[src/rtl/irq_controller.sv]
// Interrupt controller: level/edge sources, mask, claim/EOI handshake, registered CPU request.
// Define IRQ_CTRL_ROUND_ROBIN_EN for round-robin arbitration; the default is fixed priority (lowest id wins).
module irq_controller #(
    parameter int NUM_SRC = 8
) (
    input  logic               i_clk,
    input  logic               i_reset_n,
    input  logic [NUM_SRC-1:0] i_irq_src,
    input  logic [2:0]         i_addr,
    input  logic [7:0]         i_data,
    input  logic               i_rw,
    input  logic               i_en,
    output logic [7:0]         o_data,
    output logic               o_irq
);

    typedef enum logic [1:0] {IDLE, REQ, SERVICE} state_t;

    localparam logic [2:0] ADDR_PENDING = 3'd0;
    localparam logic [2:0] ADDR_MASK    = 3'd1;
    localparam logic [2:0] ADDR_EDGE    = 3'd2;
    localparam logic [2:0] ADDR_CLAIM   = 3'd3;
    localparam logic [2:0] ADDR_SWTRIG  = 3'd4;
    localparam logic [2:0] ADDR_CTRL    = 3'd5;

    state_t             state_q, state_d;
    logic [NUM_SRC-1:0] mask_q, edge_q, sample_q, edge_pend_q;
    logic [NUM_SRC-1:0] pending, eligible, edge_set, edge_clr, claim_clr;
    logic               enable_q;
    logic [2:0]         claimed_id_q, winner;
    logic               win_valid, wr, rd, claim, eoi;
    logic               unused_claimed_id;

    assign wr    = i_en & ~i_rw;
    assign rd    = i_en & i_rw;
    assign claim = rd && (i_addr == ADDR_CLAIM) && (state_q == REQ) && win_valid;
    assign eoi   = wr && (i_addr == ADDR_CLAIM) && (state_q == SERVICE);

    // Edge sources report their sticky bit, level sources report the live input.
    assign pending  = (edge_q & edge_pend_q) | (~edge_q & i_irq_src);
    assign eligible = pending & mask_q & {NUM_SRC{enable_q}};

    // The claimed id is held for debug visibility only; nothing downstream consumes it.
    assign unused_claimed_id = ^claimed_id_q;

`ifdef IRQ_CTRL_ROUND_ROBIN_EN
    logic [2:0] rr_ptr_q;

    always_comb begin
        int idx;
        winner    = '0;
        win_valid = 1'b0;
        idx       = 0;
        for (int i = 0; i < NUM_SRC; i++) begin
            idx = (int'(rr_ptr_q) + i) % NUM_SRC;
            if (!win_valid && eligible[idx]) begin
                win_valid = 1'b1;
                winner    = 3'(idx);
            end
        end
    end

    // Pointer holds the id where the next search starts, i.e. last claimed id + 1.
    always_ff @(posedge i_clk or negedge i_reset_n) begin
        if (!i_reset_n) begin
            rr_ptr_q <= '0;
        end else if (claim) begin
            rr_ptr_q <= (winner == 3'(NUM_SRC - 1)) ? 3'd0 : winner + 3'd1;
        end
    end
`else
    always_comb begin
        winner    = '0;
        win_valid = |eligible;
        for (int i = NUM_SRC - 1; i >= 0; i--) begin
            if (eligible[i]) begin
                winner = 3'(i);
            end
        end
    end
`endif

    always_comb begin
        claim_clr = '0;
        edge_set  = (i_irq_src & ~sample_q) & edge_q;
        edge_clr  = '0;
        if (claim) begin
            claim_clr[winner] = 1'b1;
        end
        if (wr && i_addr == ADDR_SWTRIG) begin
            edge_set = edge_set | (i_data[NUM_SRC-1:0] & edge_q);
        end
        if (wr && i_addr == ADDR_PENDING) begin
            edge_clr = i_data[NUM_SRC-1:0];
        end
        edge_clr = edge_clr | claim_clr;
    end

    // Set is applied after clear so a simultaneous rising edge survives a W1C or claim.
    always_ff @(posedge i_clk or negedge i_reset_n) begin
        if (!i_reset_n) begin
            sample_q     <= '0;
            edge_pend_q  <= '0;
            mask_q       <= '0;
            edge_q       <= '0;
            enable_q     <= 1'b0;
            claimed_id_q <= '0;
        end else begin
            sample_q    <= i_irq_src;
            edge_pend_q <= (edge_pend_q & ~edge_clr) | edge_set;
            if (wr && i_addr == ADDR_MASK) mask_q   <= i_data[NUM_SRC-1:0];
            if (wr && i_addr == ADDR_EDGE) edge_q   <= i_data[NUM_SRC-1:0];
            if (wr && i_addr == ADDR_CTRL) enable_q <= i_data[0];
            if (claim)                     claimed_id_q <= winner;
        end
    end

    always_comb begin
        state_d = state_q;
        case (state_q)
            IDLE:    if (|eligible) state_d = REQ;
            REQ: begin
                if (claim)           state_d = SERVICE;
                else if (!win_valid) state_d = IDLE;
            end
            SERVICE: if (eoi) state_d = IDLE;
            default: state_d = IDLE;
        endcase
    end

    always_ff @(posedge i_clk or negedge i_reset_n) begin
        if (!i_reset_n) begin
            state_q <= IDLE;
            o_irq   <= 1'b0;
        end else begin
            state_q <= state_d;
            o_irq   <= (state_d == REQ);
        end
    end

    always_ff @(posedge i_clk or negedge i_reset_n) begin
        if (!i_reset_n) begin
            o_data <= 8'h00;
        end else if (rd) begin
            case (i_addr)
                ADDR_PENDING: o_data <= 8'(pending);
                ADDR_MASK:    o_data <= 8'(mask_q);
                ADDR_EDGE:    o_data <= 8'(edge_q);
                ADDR_CLAIM:   o_data <= claim ? {1'b1, 4'b0000, winner} : 8'h00;
                ADDR_CTRL:    o_data <= {7'b0000000, enable_q};
                default:      o_data <= 8'h00;
            endcase
        end
    end

endmodule
[config.mk]
export PLATFORM = asap7
export DESIGN_NAME = irq_controller
export DESIGN_NICKNAME = d
export VERILOG_FILES = /design/src/rtl/irq_controller.sv
export SDC_FILE = /design/constraint.sdc
export NUM_CORES = 1
export LEC_CHECK = 0
export BUFFER_PORTS_ARGS = -buffer_cell BUFx2_ASAP7_75t_R
export CAP_MARGIN = 30
export CORE_ASPECT_RATIO = 0.8
export CORE_MARGIN = 1
export CORE_UTILIZATION = 40
export CORNER = TC
export DETAILED_ROUTE_END_ITERATION = 10
export RECOVER_POWER = 100
export SETUP_SLACK_MARGIN = 30.0
export SYNTH_ARGS = -nofsm -noshare
export SYNTH_HDL_FRONTEND = slang
export SYNTH_SLANG_ARGS = --single-unit
[constraint.sdc]
# times in ps, capacitances in fF
create_clock -name i_clk -period 740 [get_ports i_clk]
set_clock_uncertainty 15 [all_clocks]
set_input_delay 37 -clock i_clk [delete_from_list [all_inputs] [get_ports i_clk]]
set_output_delay 37 -clock i_clk [all_outputs]
set_load 0.5 [all_outputs]
* Word level (Yosys, flattened, before mapping)
Cells that the tools add are included.
Operators by class: reductions and logical operators 14, $lt $le $gt $ge 2, equal/unequal tests 8, bitwise operators 18, muxes and demuxes 20
Operator list (number):
- $and A8 B8 Y8 | 8
- $pmux W8 S5 | 1
- $mux W8 | 4
- $or A8 B8 Y8 | 4
- $mux W3 | 8
- $not A8 Y8 | 3
- $logic_and A1 B1 Y1 | 11
- $mux W2 | 4
- $reduce_or A8 Y1 | 1
- $eq A3 B2 Y1 const B | 2
- $eq A3 B3 Y1 const B | 2
- $pmux W2 S3 | 1
- $eq A2 B1 Y1 const B | 2
- $lt A3 B4 Y1 const B | 1
- $demux W1 S3 | 1
- $eq A3 B1 Y1 const B | 1
- $ge A3 B1 Y1 const B | 1
- $logic_not A3 Y1 | 1
- $and A1 B1 Y1 | 2
- $eq A2 B2 Y1 const B | 1
- $logic_not A2 Y1 | 1
- $mux W1 | 1
- $not A1 Y1 | 1
Word-level totals: output and inout bits 9, bits of input ports 23, word-level logic and storage cells 70, register bits 44

* Logic depth before layout (Yosys ltp)
Gate-level depths: netlist of the first run.
word-level depth 22, gate-level depth with buffers 8, gate-level depth less buffers 7

* Worst setup path after synthesis of the first run
OpenSTA, ideal clock, no wires.
path kind register to register, start point reg edge_q[0], end point reg edge_pend_q[3], required time 696.7 ps, path slack 424.9 ps, buffers on the path 0, stages on the path, launching flop included 8, data arrival time 271.7 ps, period minus slack after synthesis 315.1 ps, cell sequence DFFASRHQNx1 INVx3 NOR2x1 OR4x1 OA211x2 AO21x2 AO221x2 OAI21x1
On the way: cells in the longest elaborated chain, start to end 15
Ends and longest elaborated chain:
- start: declaration | line 27 | logic [NUM_SRC-1:0] mask_q, edge_q, sample_q, edge_pend_q;
- start signal: assignment | line 112 | if (wr && i_addr == ADDR_EDGE) edge_q <= i_data[NUM_SRC-1:0];
- $not A8 Y8 | line 40 | assign pending = (edge_q & edge_pend_q) | (~edge_q & i_irq_src);
- $and A8 B8 Y8 | line 40
- $or A8 B8 Y8 (*) | line 40
- $and A8 B8 Y8 (*) (2 in series) | line 41 | assign eligible = pending & mask_q & {NUM_SRC{enable_q}};
- $mux W3 | line 76 | if (eligible[i]) begin
- $lt A3 B4 Y1 (implied by the code) or $ge A3 B1 Y1 (tied branches) | line 88 | claim_clr[winner] = 1'b1;
- $logic_and A1 B1 Y1 (implied by the code) | line 88
- $mux W1 (implied by the code) | line 88
- $demux W1 S3 | line 88
- $mux W8 (*) | line 87 | if (claim) begin
- $or A8 B8 Y8 (*) | line 96 | edge_clr = edge_clr | claim_clr;
- $not A8 Y8 (*) | line 110 | edge_pend_q <= (edge_pend_q & ~edge_clr) | edge_set;
- $and A8 B8 Y8 (*) | line 110
- $or A8 B8 Y8 (*) | line 110
- end signal: assignment | line 110
- end: declaration | line 27
Every way passes the cells marked *; elsewhere a longest branch is shown, timed or not. A chain may end at the register's enable or synchronous reset.

* Worst setup path in the final report of the first run
start point reg enable_q, end point reg edge_pend_q[3]
On the way: cells in the longest elaborated chain, start to end 18
Ends and longest elaborated chain:
- start: declaration | line 29 | logic enable_q;
- start signal: assignment | line 113 | if (wr && i_addr == ADDR_CTRL) enable_q <= i_data[0];
- $and A8 B8 Y8 (*) | line 41
- $mux W3 (8 in series) | line 76
- $lt A3 B4 Y1 (implied by the code) or $ge A3 B1 Y1 (tied branches) | line 88
- $logic_and A1 B1 Y1 (implied by the code) | line 88
- $mux W1 (implied by the code) | line 88
- $demux W1 S3 | line 88
- $mux W8 (*) | line 87
- $or A8 B8 Y8 (*) | line 96
- $not A8 Y8 (*) | line 110
- $and A8 B8 Y8 (*) | line 110
- $or A8 B8 Y8 (*) | line 110
Marks and branches as above.

==> results.yml, run 1 <==
outcome:
  status: "completed"
global_routing:
  grt_max_degree: 44
  gr-total-overflow: 0
  grt_pass1_vias: 2505
  grt_pass1_wl_um: 1260
  track_usage_pct: 7.39
sta:
  tns_ps: 0
  max_freq_mhz: 2890
  rsz0062_at_grt: "false"
  hold_viol_final: 0
  worst_pin_slew_ps: 207
  drv_slew: 0
  post-route-min-period_ps: 346
  slew_headroom_pct: 35.4
  fin_crit_sh_pct: 46.8
  report.final.setup_viol: 0
route:
  routed_wl_um: 790
  top_layer_used: "M5"
  drtPass1Iterations: 4
  dr_total_vias: 2801
  vias_per_cell: 6.70
  wl_per_cell_um: 1.89
  drtIter0Drc: 87
  detail-route-antenna-nets: 0
  drc_errors: 0
  wirelength_m2_um: 363
  wl_m3_um: 351
  wl_m4_um: 66
pwr:
  power_density_nw_per_um2: 4380
  peakVddDrop_mv: 1.55
  p_leak_nw: 30.1
synthesis:
  synth_area_leaders: "DFFASRHQNx1, OA21x2, NAND2x1"
  synth-compound-area-share_pct: 26.4
  synth_top_area_cell: "DFFASRHQNx1"
  yosysUniqueCellTypes: 34
  ys_ff_latch: 43
  synth_flop_cell: "DFFASRHQNx1"
  yosysMostFrequentCell: "DFFASRHQNx1"
  synthCells: 248
  synth_xor_area_share_pct: 0
  avgSynthCellArea_sq_um: 0.145
  synth.cells.most_frequent: "DFFASRHQNx1, OA21x2, INVx1"
  synth_area_sq_um: 35.8
  synthAdderAreaFrac_pct: 0
  netlist.area_leader.share_pct: 45.5
  yosysSeqAreaShare_pct: 45.5
  synth_comb_area_leader: "compound AO/OA/AOI/OAI gates"
  ys_warn_count: 1
  yosys.area_share.simple_pct: 23.0
  synthArstFlopShare_pct: 100
layout:
  multiInputGateArea_sq_um: 17.7
  fin_area_sq_um: 44.4
  num_antenna_cells: 0
  drive_above_1_share_pct: 37.9
  fin_nets: 378
  seq_area_sq_um: 16.3
  syn_to_final_growth_pct: 23.9
  num-fill-cells: 457
worst_setup_path:
  critPathLaunchType: "register"
  path_class: "register to register"
  required_ps: 760
  worst_setup_path_end_kind: "register"
  crit_fanout: 12
  cp_cell_sequence: "OR2x2, OR3x1, OA211x2, AO21x1, AO221x2, OAI21x1"
  cpPeakStageDelay_ps: 108
  crit_slowest_cell: "DFFASRHQNx1"
  arrival_ps: 366
  worst-path-buf-inv: 0
  crit_family: "compound AO/OA/AOI/OAI gates"
cts:
  clockBufferDepth: 2
  cts.clk_slew.worst_paths_ps: 40
  tritoncts: "built"
  postCtsSetupBuffers: 0
  clock_latency_ps: 55
  cts-root-buf: "BUFx2"
  cts_inserted_buffers: 5
  htreeDepth: 2
  cts_sinks: 43
place:
  io_buffers: 31
  dp_hpwl_um: 561
  placed_cell_area_sq_um: 41.2
  gp_congestion: 0.567
floorplan:
  start_util_pct: 40.7
  core-area_sq_um: 88.1
  die_height_um: 10.5
  io_pins: 32
  die_w_um: 12.6
  die_area_sq_um: 132
  rows: 31
flow_run:
  max_cap_violations: 0
min_path:
  hold_class: "primary input to register"
[where the power goes]
group          switching, mW  internal, mW  total (mW)
registers             0.0129        0.0751      0.0880
clock network         0.0220        0.0152      0.0371
logic                 0.0340        0.0353      0.0693
[cells by family after synthesis]
| logic type | count (synthesis) |
|---|---|
| AND/OR/NAND/NOR | 88 |
| other | 1 |
| AO/OA/AOI/OAI | 81 |
| buffers and inverters | 35 |
| flip-flops | 43 |
[worst register-to-register path: cells and delay by family (launching register included)]
family | cells | stage delay [ps]
flip-flops | 1 | 108
AND/OR/NAND/NOR | 2 | 75
AO/OA/AOI/OAI | 4 | 130
[cell usage in the layout (no fill, tap or decap), types with 2 or more instances in the layout]
| cell | instances |
|---|---|
| AND2x2 | 10 |
| AND3x1 | 5 |
| AND4x1 | 5 |
| AO21x1 | 8 |
| AO221x1 | 2 |
| AO22x1 | 4 |
| AOI21x1 | 10 |
| AOI22x1 | 8 |
| BUFx2 | 72 |
| DFFASRHQNx1 | 43 |
| INVx1 | 27 |
| NAND2x1 | 25 |
| NOR2x1 | 11 |
| NOR3x1 | 3 |
| OA211x2 | 9 |
| OA21x2 | 28 |
| OA33x2 | 3 |
| OAI21x1 | 3 |
| OAI22x1 | 2 |
| OR2x2 | 5 |
| OR3x1 | 16 |
| OR4x1 | 4 |
| TIEHIx1 | 43 |
[registers in the layout, summed over array words and instances (netlist names)]
name	count
edge_q	8
mask_q	8
state_q	2
edge_pend_q	8
o_data	8
enable_q	1
sample_q	8
[area by class of cell]
cell class,instances,share of cell area (%)
inverters,28,2.82
multi-input cells,169,39.9
flip-flops and latches,43,36.7
repair buffers,65,10.7
clock buffers,8,1.61
tie cells,43,4.24
well taps,62,4.07
[worst paths after layout]
check,to,slack (ps),cells after the start,startpoint
max reg2reg,edge_pend_q[3],394,6,enable_q
max,edge_pend_q[3],394,6,enable_q
min,edge_pend_q[7],1,4,i_data[7]
min reg2reg,o_data[1],40,1,o_data[1]
max in group asynchronous,mask_q[6],652,2,i_reset_n
min in group asynchronous,o_data[4],8,2,i_reset_n
[timing repair]
| action | 4_1_cts | 5_1_grt |
|---|---|---|
| hold buffers | 33 | 1 |
| setup endpoints to repair | 0 | 0 |
| resized for setup | 0 | 0 |
| endpoints found under the hold margin | 30 | 1 |
[routing by layer]
layer,up-vias,track usage [%]
M6,0,0
M1,1052,-
M5,0,1.23
M2,1577,19.7
M3,156,13.3
M4,16,2.02
M7,-,0
[metrics by stage]
step / total power, mW / utilization, % / hold WS (ps) / setup WS, ps / instances
global route: 0.201 / 50.4 / 1.07 / 387 / 418
CTS: 0.196 / 50.3 / 0.748 / 398 / 417
detailed placement: 0.157 / 46.8 / 30.3 / 402 / 376
global placement: 0.156 / 46.8 / 30.1 / 408 / 376
finish: 0.195 / 50.4 / 1.37 / 394 / 418
floorplan: 0.142 / - / 0.837 / 425 / 290
No activity file was read; power rests on OpenSTA's default activity.
==> run 2, diff against run 1 <==
Clock period 740 ps to 330 ps, I/O delays scaled along.
==> run 2 against run 1 <==
Effect of this change: power increased by 130%; worst hold slack gained 3.6 ps; die area unchanged; routed wire length is 8.1% higher; sequential share of layout area down 3.3 points; fmax is 10% higher; clock power rose by 92%; setup slack worse by 380 ps; critical path type unchanged; largest cell class unchanged.
==> results.yml, run 2 (synthesis results as in run 1) <==
layout:
  fin_nets: 437
  layout_common_cells: "BUFx2, DFFASRHQNx1, TIEHIx1, INVx1, OA21x2"
  drive_above_1_share_pct: 46.9
  mostFrequentLayoutCell: "BUFx2"
  syn_to_final_growth_pct: 36.2
  fin_area_sq_um: 48.8
  num_antenna_cells: 0
worst_setup_path:
  path_class: "register to register"
  crit_slowest_cell: "DFFASRHQNx1"
  critPathLaunchType: "register"
  cp_cell_sequence: "BUFx2, OR2x2, OA33x2, AND5x1, OR2x2, OR3x1, AOI22x1"
  worst_setup_path_end_kind: "register"
  required_ps: 355
  crit_fanout: 6
  worst-path-buf-inv: 1
  cpPeakStageDelay_ps: 69
  arrival_ps: 340
  crit_path_frequent_cell: "OR2x2"
  crit_family: "simple AND/OR/NAND/NOR gates"
cts:
  htreeDepth: 2
  cts_sinks: 43
  tritoncts: "built"
  cts-root-buf: "BUFx2"
  clockBufferDepth: 2
  clock_latency_ps: 56
  cts_inserted_buffers: 5
  cts.clk_slew.worst_paths_ps: 39
route:
  wl_per_cell_um: 1.79
  detail-route-antenna-nets: 0
  drtIter0Drc: 62
  vias_per_cell: 6.37
  drtPass1Iterations: 4
  routed_wl_um: 854
  drc_errors: 0
  dr_total_vias: 3031
floorplan:
  die_w_um: 12.6
  die_area_sq_um: 132
  core-area_sq_um: 88.1
  die_height_um: 10.5
  io_pins: 32
  rows: 31
  start_util_pct: 40.7
sta:
  post-route-min-period_ps: 315
  slew_headroom_pct: 58.6
  max_freq_mhz: 3180
  hold_viol_final: 0
  worst_pin_slew_ps: 133
  timing.hold.ws_ps: 5.00
  tns_ps: 0
  rsz0062_at_grt: "true"
  drv_slew: 0
  fin_crit_sh_pct: 95.3
  setup_ws_ps: 15.4
  report.final.setup_viol: 0
pwr:
  power_density_nw_per_um2: 9330
  p_leak_nw: 35.2
  peakVddDrop_mv: 3.78
min_path:
  hold_class: "primary input to register"
place:
  io_buffers: 31
  placed_cell_area_sq_um: 42.5
  gp_congestion: 0.601
  dp_slack_ps: 17.2
  dp_hpwl_um: 572
global_routing:
  grt_pass1_wl_um: 1370
  grt_max_degree: 29
  grt_pass1_vias: 2803
  track_usage_pct: 8.06
  gr-total-overflow: 0
outcome:
  status: "completed"
flow_run:
  max_cap_violations: 0
-- run 2: worst register-to-register path, delay by kind of cell, from the launching register on --
kind                   cells  stage delay [ps]
AOI/OAI and AO/OA          2               61
buffers and inverters      1               33
DFF                        1               69
and+or+nand+nor            4              123
-- run 2: path summary, 6_finish.rpt --
path	start	end	slack, ps	cells past startpoint
worst max-delay path	enable_q	o_data[1]	15	7
worst min-delay path	i_addr[2]	enable_q	5	4
worst max register to register	enable_q	o_data[1]	15	7
worst min register to register	o_data[3]	o_data[3]	40	1
max in group asynchronous	i_reset_n	edge_pend_q[3]	196	5
min in group asynchronous	i_reset_n	sample_q[0]	8	4
-- run 2: routing by layer --
| layer | track usage [%] | vias to the layer above | routed length (um) |
|---|---|---|---|
| M1 | - | 1169 | - |
| M2 | 19.4 | 1683 | 360 |
| M3 | 15.9 | 158 | 404 |
| M4 | 2.19 | 21 | 68 |
| M5 | 1.86 | 0 | 21 |
| M6 | 0 | 0 | 0 |
| M7 | 0 | - | 0 |
-- run 2: final cells by class --
cell class                 count  area, sq um
clock inverter                 1       0.0729
sequential                    43         16.3
clock buffer                   6        0.437
timing repair buffer         124         9.30
inverter                      28         1.22
fill                         504         39.3
tap                           62         1.81
tie                           43         1.88
multi-input combinational    169         17.8
-- run 2: repair_timing --
item                       in CTS  in global routing
pin swaps                       7                  2
hold endpoints to repair       82                  3
setup endpoints to repair       7                  8
setup buffers                   9                  2
hold buffers                   67                  2
gates resized for setup         0                  1
gates cloned                    0                  0
-- run 2: per-stage QoR --
stage	cells	total power [mW]	util, %
global route	476	0.472	55.4
floorplan	290	0.321	-
detailed placement	389	0.364	48.2
global placement	389	0.363	48.2
finish	476	0.455	55.4
CTS	472	0.455	55.2
-- run 2: power breakdown --
part | total [mW] | internal [mW] | leakage (nW) | switching (mW)
registers | 0.188 | 0.168 | 8.18 | 0.0202
logic | 0.195 | 0.103 | 26.5 | 0.0926
clock network | 0.0711 | 0.0198 | 0.486 | 0.0513
total | 0.455 | 0.291 | 35.2 | 0.164
==> run 3, diff against run 2 <==
Settings changed: CORE_UTILIZATION 40 to 50, PLACE_DENSITY set to 0.72, SETUP_SLACK_MARGIN 30.0 to not set.
==> run 3 against run 2 <==
Effect of this change: highest routed layer unchanged; critical endpoint is now edge_pend_q[5]; clock power increased by 28%; final cell count decreased by 4.2%; register-to-register slack got worse by 5 ps; first-iteration DRC count increased by 15%; flip-flop and latch count unchanged.
==> results.yml, run 3 (synthesis results as in run 1) <==
outcome:
  status: "completed"
cts:
  clockBufferDepth: 2
  tritoncts: "built"
  cts.clk_slew.worst_paths_ps: 40
  cts-root-buf: "BUFx2"
  cts_sinks: 43
  cts_inserted_buffers: 5
  cts_resized: 0
  htreeDepth: 2
  clock_latency_ps: 57
pwr:
  power_density_nw_per_um2: 9710
  peakVddDrop_mv: 2.84
  p_leak_nw: 34.2
  p_comb_share_pct: 39.3
  netSwitchingPower_uw: 162
  clkPwrFrac_pct: 19.6
  p_int_uw: 302
  total_power_uw: 464
  seqPwrFrac_pct: 41.1
  switching_share_pct: 34.9
worst_setup_path:
  cpPeakStageDelay_ps: 78
  cp.depth: 8
  crit_slowest_cell: "DFFASRHQNx1"
  cp_cell_sequence: "INVx3, AND2x2, OR4x1, OA211x2, AO21x2, AND3x1, OAI22x1, BUFx2"
  arrival_ps: 346
  startpoint: "edge_q[0]"
  critPathLaunchType: "register"
  regToRegEndpoint: "edge_pend_q[5]"
  crit_family: "simple AND/OR/NAND/NOR gates"
  reg2reg_depth: 8
  worst-path-buf-inv: 2
  crit_fanout: 7
  worst_setup_path_end_kind: "register"
  path_class: "register to register"
  required_ps: 356
  rr_startpoint: "edge_q[0]"
  reg2reg_slack_ps: 10
  crit_path_end: "edge_pend_q[5]"
floorplan:
  die_area_sq_um: 110
  die_w_um: 11.5
  die_height_um: 9.57
  start_util_pct: 52.3
  io_pins: 32
  rows: 27
  core-area_sq_um: 68.5
route:
  dr_total_vias: 2982
  vias_per_cell: 6.54
  drtPass1Iterations: 4
  detail-route-antenna-nets: 0
  drc_errors: 0
  wl_per_cell_um: 1.77
  drtIter0Drc: 71
  routed_wl_um: 805
place:
  dp_hpwl_um: 557
  io_buffers: 31
  dp_slack_ps: 13.9
  gp_congestion: 0.559
sta:
  slew_headroom_pct: 39.4
  max_freq_mhz: 3130
  fin_crit_sh_pct: 97.0
  tns_ps: 0
  report.final.setup_viol: 0
  rsz0062_at_grt: "false"
  post-route-min-period_ps: 320
  timing.hold.ws_ps: 2.56
  drv_slew: 0
  worst_pin_slew_ps: 194
  hold_viol_final: 0
  setup_ws_ps: 10.0
layout:
  mostFrequentLayoutCell: "BUFx2"
  fin_nets: 424
  num-fill-cells: 365
  layout_common_cells: "BUFx2, DFFASRHQNx1, TIEHIx1, OA21x2, INVx1"
  syn_to_final_growth_pct: 33.3
  multiInputGateArea_sq_um: 17.7
  num_antenna_cells: 0
  seq_area_sq_um: 16.3
  drive_above_1_share_pct: 45.3
global_routing:
  grt_pass1_vias: 2871
  track_usage_pct: 9.60
  gr-total-overflow: 0
  grt_pass1_wl_um: 1340
  grt-busiest-layer: "M2"
  grt_use_m2_pct: 22.4
  m3_usage_pct: 19.6
  grt_util_m4_pct: 2.53
  grt_max_degree: 44
min_path:
  hold_class: "primary input to register"
  hold_depth: 4
flow_run:
  max_cap_violations: 0
run 3: cell count changes in the layout (fill, tap and decap cells not counted):
cell	change
INVx1	-1
INVx3	+1
BUFx2	-6
AND2x2	+1
BUFx10	+1
NOR2x1	+1
AND2x4	-1
BUFx8	+1
BUFx3	-9
NOR2x2	-1
BUFx6f	+1
run 3: what timing repair did:
item	CTS	global route
hold endpoints to repair	84	1
setup buffers	0	1
hold buffers	67	1
setup endpoints to repair	0	1
run 3: stage by stage:
| stage | utilization (%) | cells | instance area, sq um |
|---|---|---|---|
| floorplan | - | 290 | 37.7 |
| global placement | 61.3 | 379 | 42.0 |
| detailed placement | 61.3 | 379 | 42.0 |
| CTS | 69.6 | 454 | 47.7 |
| global route | 69.8 | 456 | 47.8 |
| finish | 69.8 | 456 | 47.8 |
run 3: cell type report:
cell class,count,share of cell area (%)
multi-input combinational,169,37.0
tap,54,3.30
clock inverter,1,0.153
timing repair buffer,111,17.4
inverter,28,2.62
sequential,43,34.1
tie,43,3.94
clock buffer,7,1.56
run 3: power groups by stage:
stage          sequential, mW  clock, mW  combinational, mW
6_report                0.191     0.0909              0.182
5_1_grt                 0.193     0.0944              0.191
4_1_cts                 0.191     0.0919              0.180
3_5_place_dp            0.196          0              0.164
3_3_place_gp            0.196          0              0.163
2_1_floorplan           0.195          0              0.124
run 3: worst min-delay path by stage:
stage	startpoint	end	slack, ps
finish	i_addr[2]	enable_q	3
global route	i_addr[2]	enable_q	0.6
CTS	i_data[2]	mask_q[2]	0.5
detailed placement	i_irq_src[4]	sample_q[4]	10
global placement	i_irq_src[4]	sample_q[4]	10
floorplan	i_reset_n	edge_pend_q[0]	-20
run 3: worst register-to-register path, stage delays in order, from the launching register on:
cell	delay (ps)
DFFASRHQNx1	78
INVx3	14
AND2x2	26
OR4x1	43
OA211x2	38
AO21x2	34
AND3x1	24
OAI22x1	13
BUFx2	21
run 3: layer usage:
layer / vias to the layer above / part of all wire (%) / wire [um]
M5: 0 / 2.5 / 20
M6: 0 / 0 / 0
M3: 224 / 48 / 386
M4: 27 / 14 / 109
M7: - / 0 / 0
M1: 1144 / - / -
M2: 1587 / 36 / 288
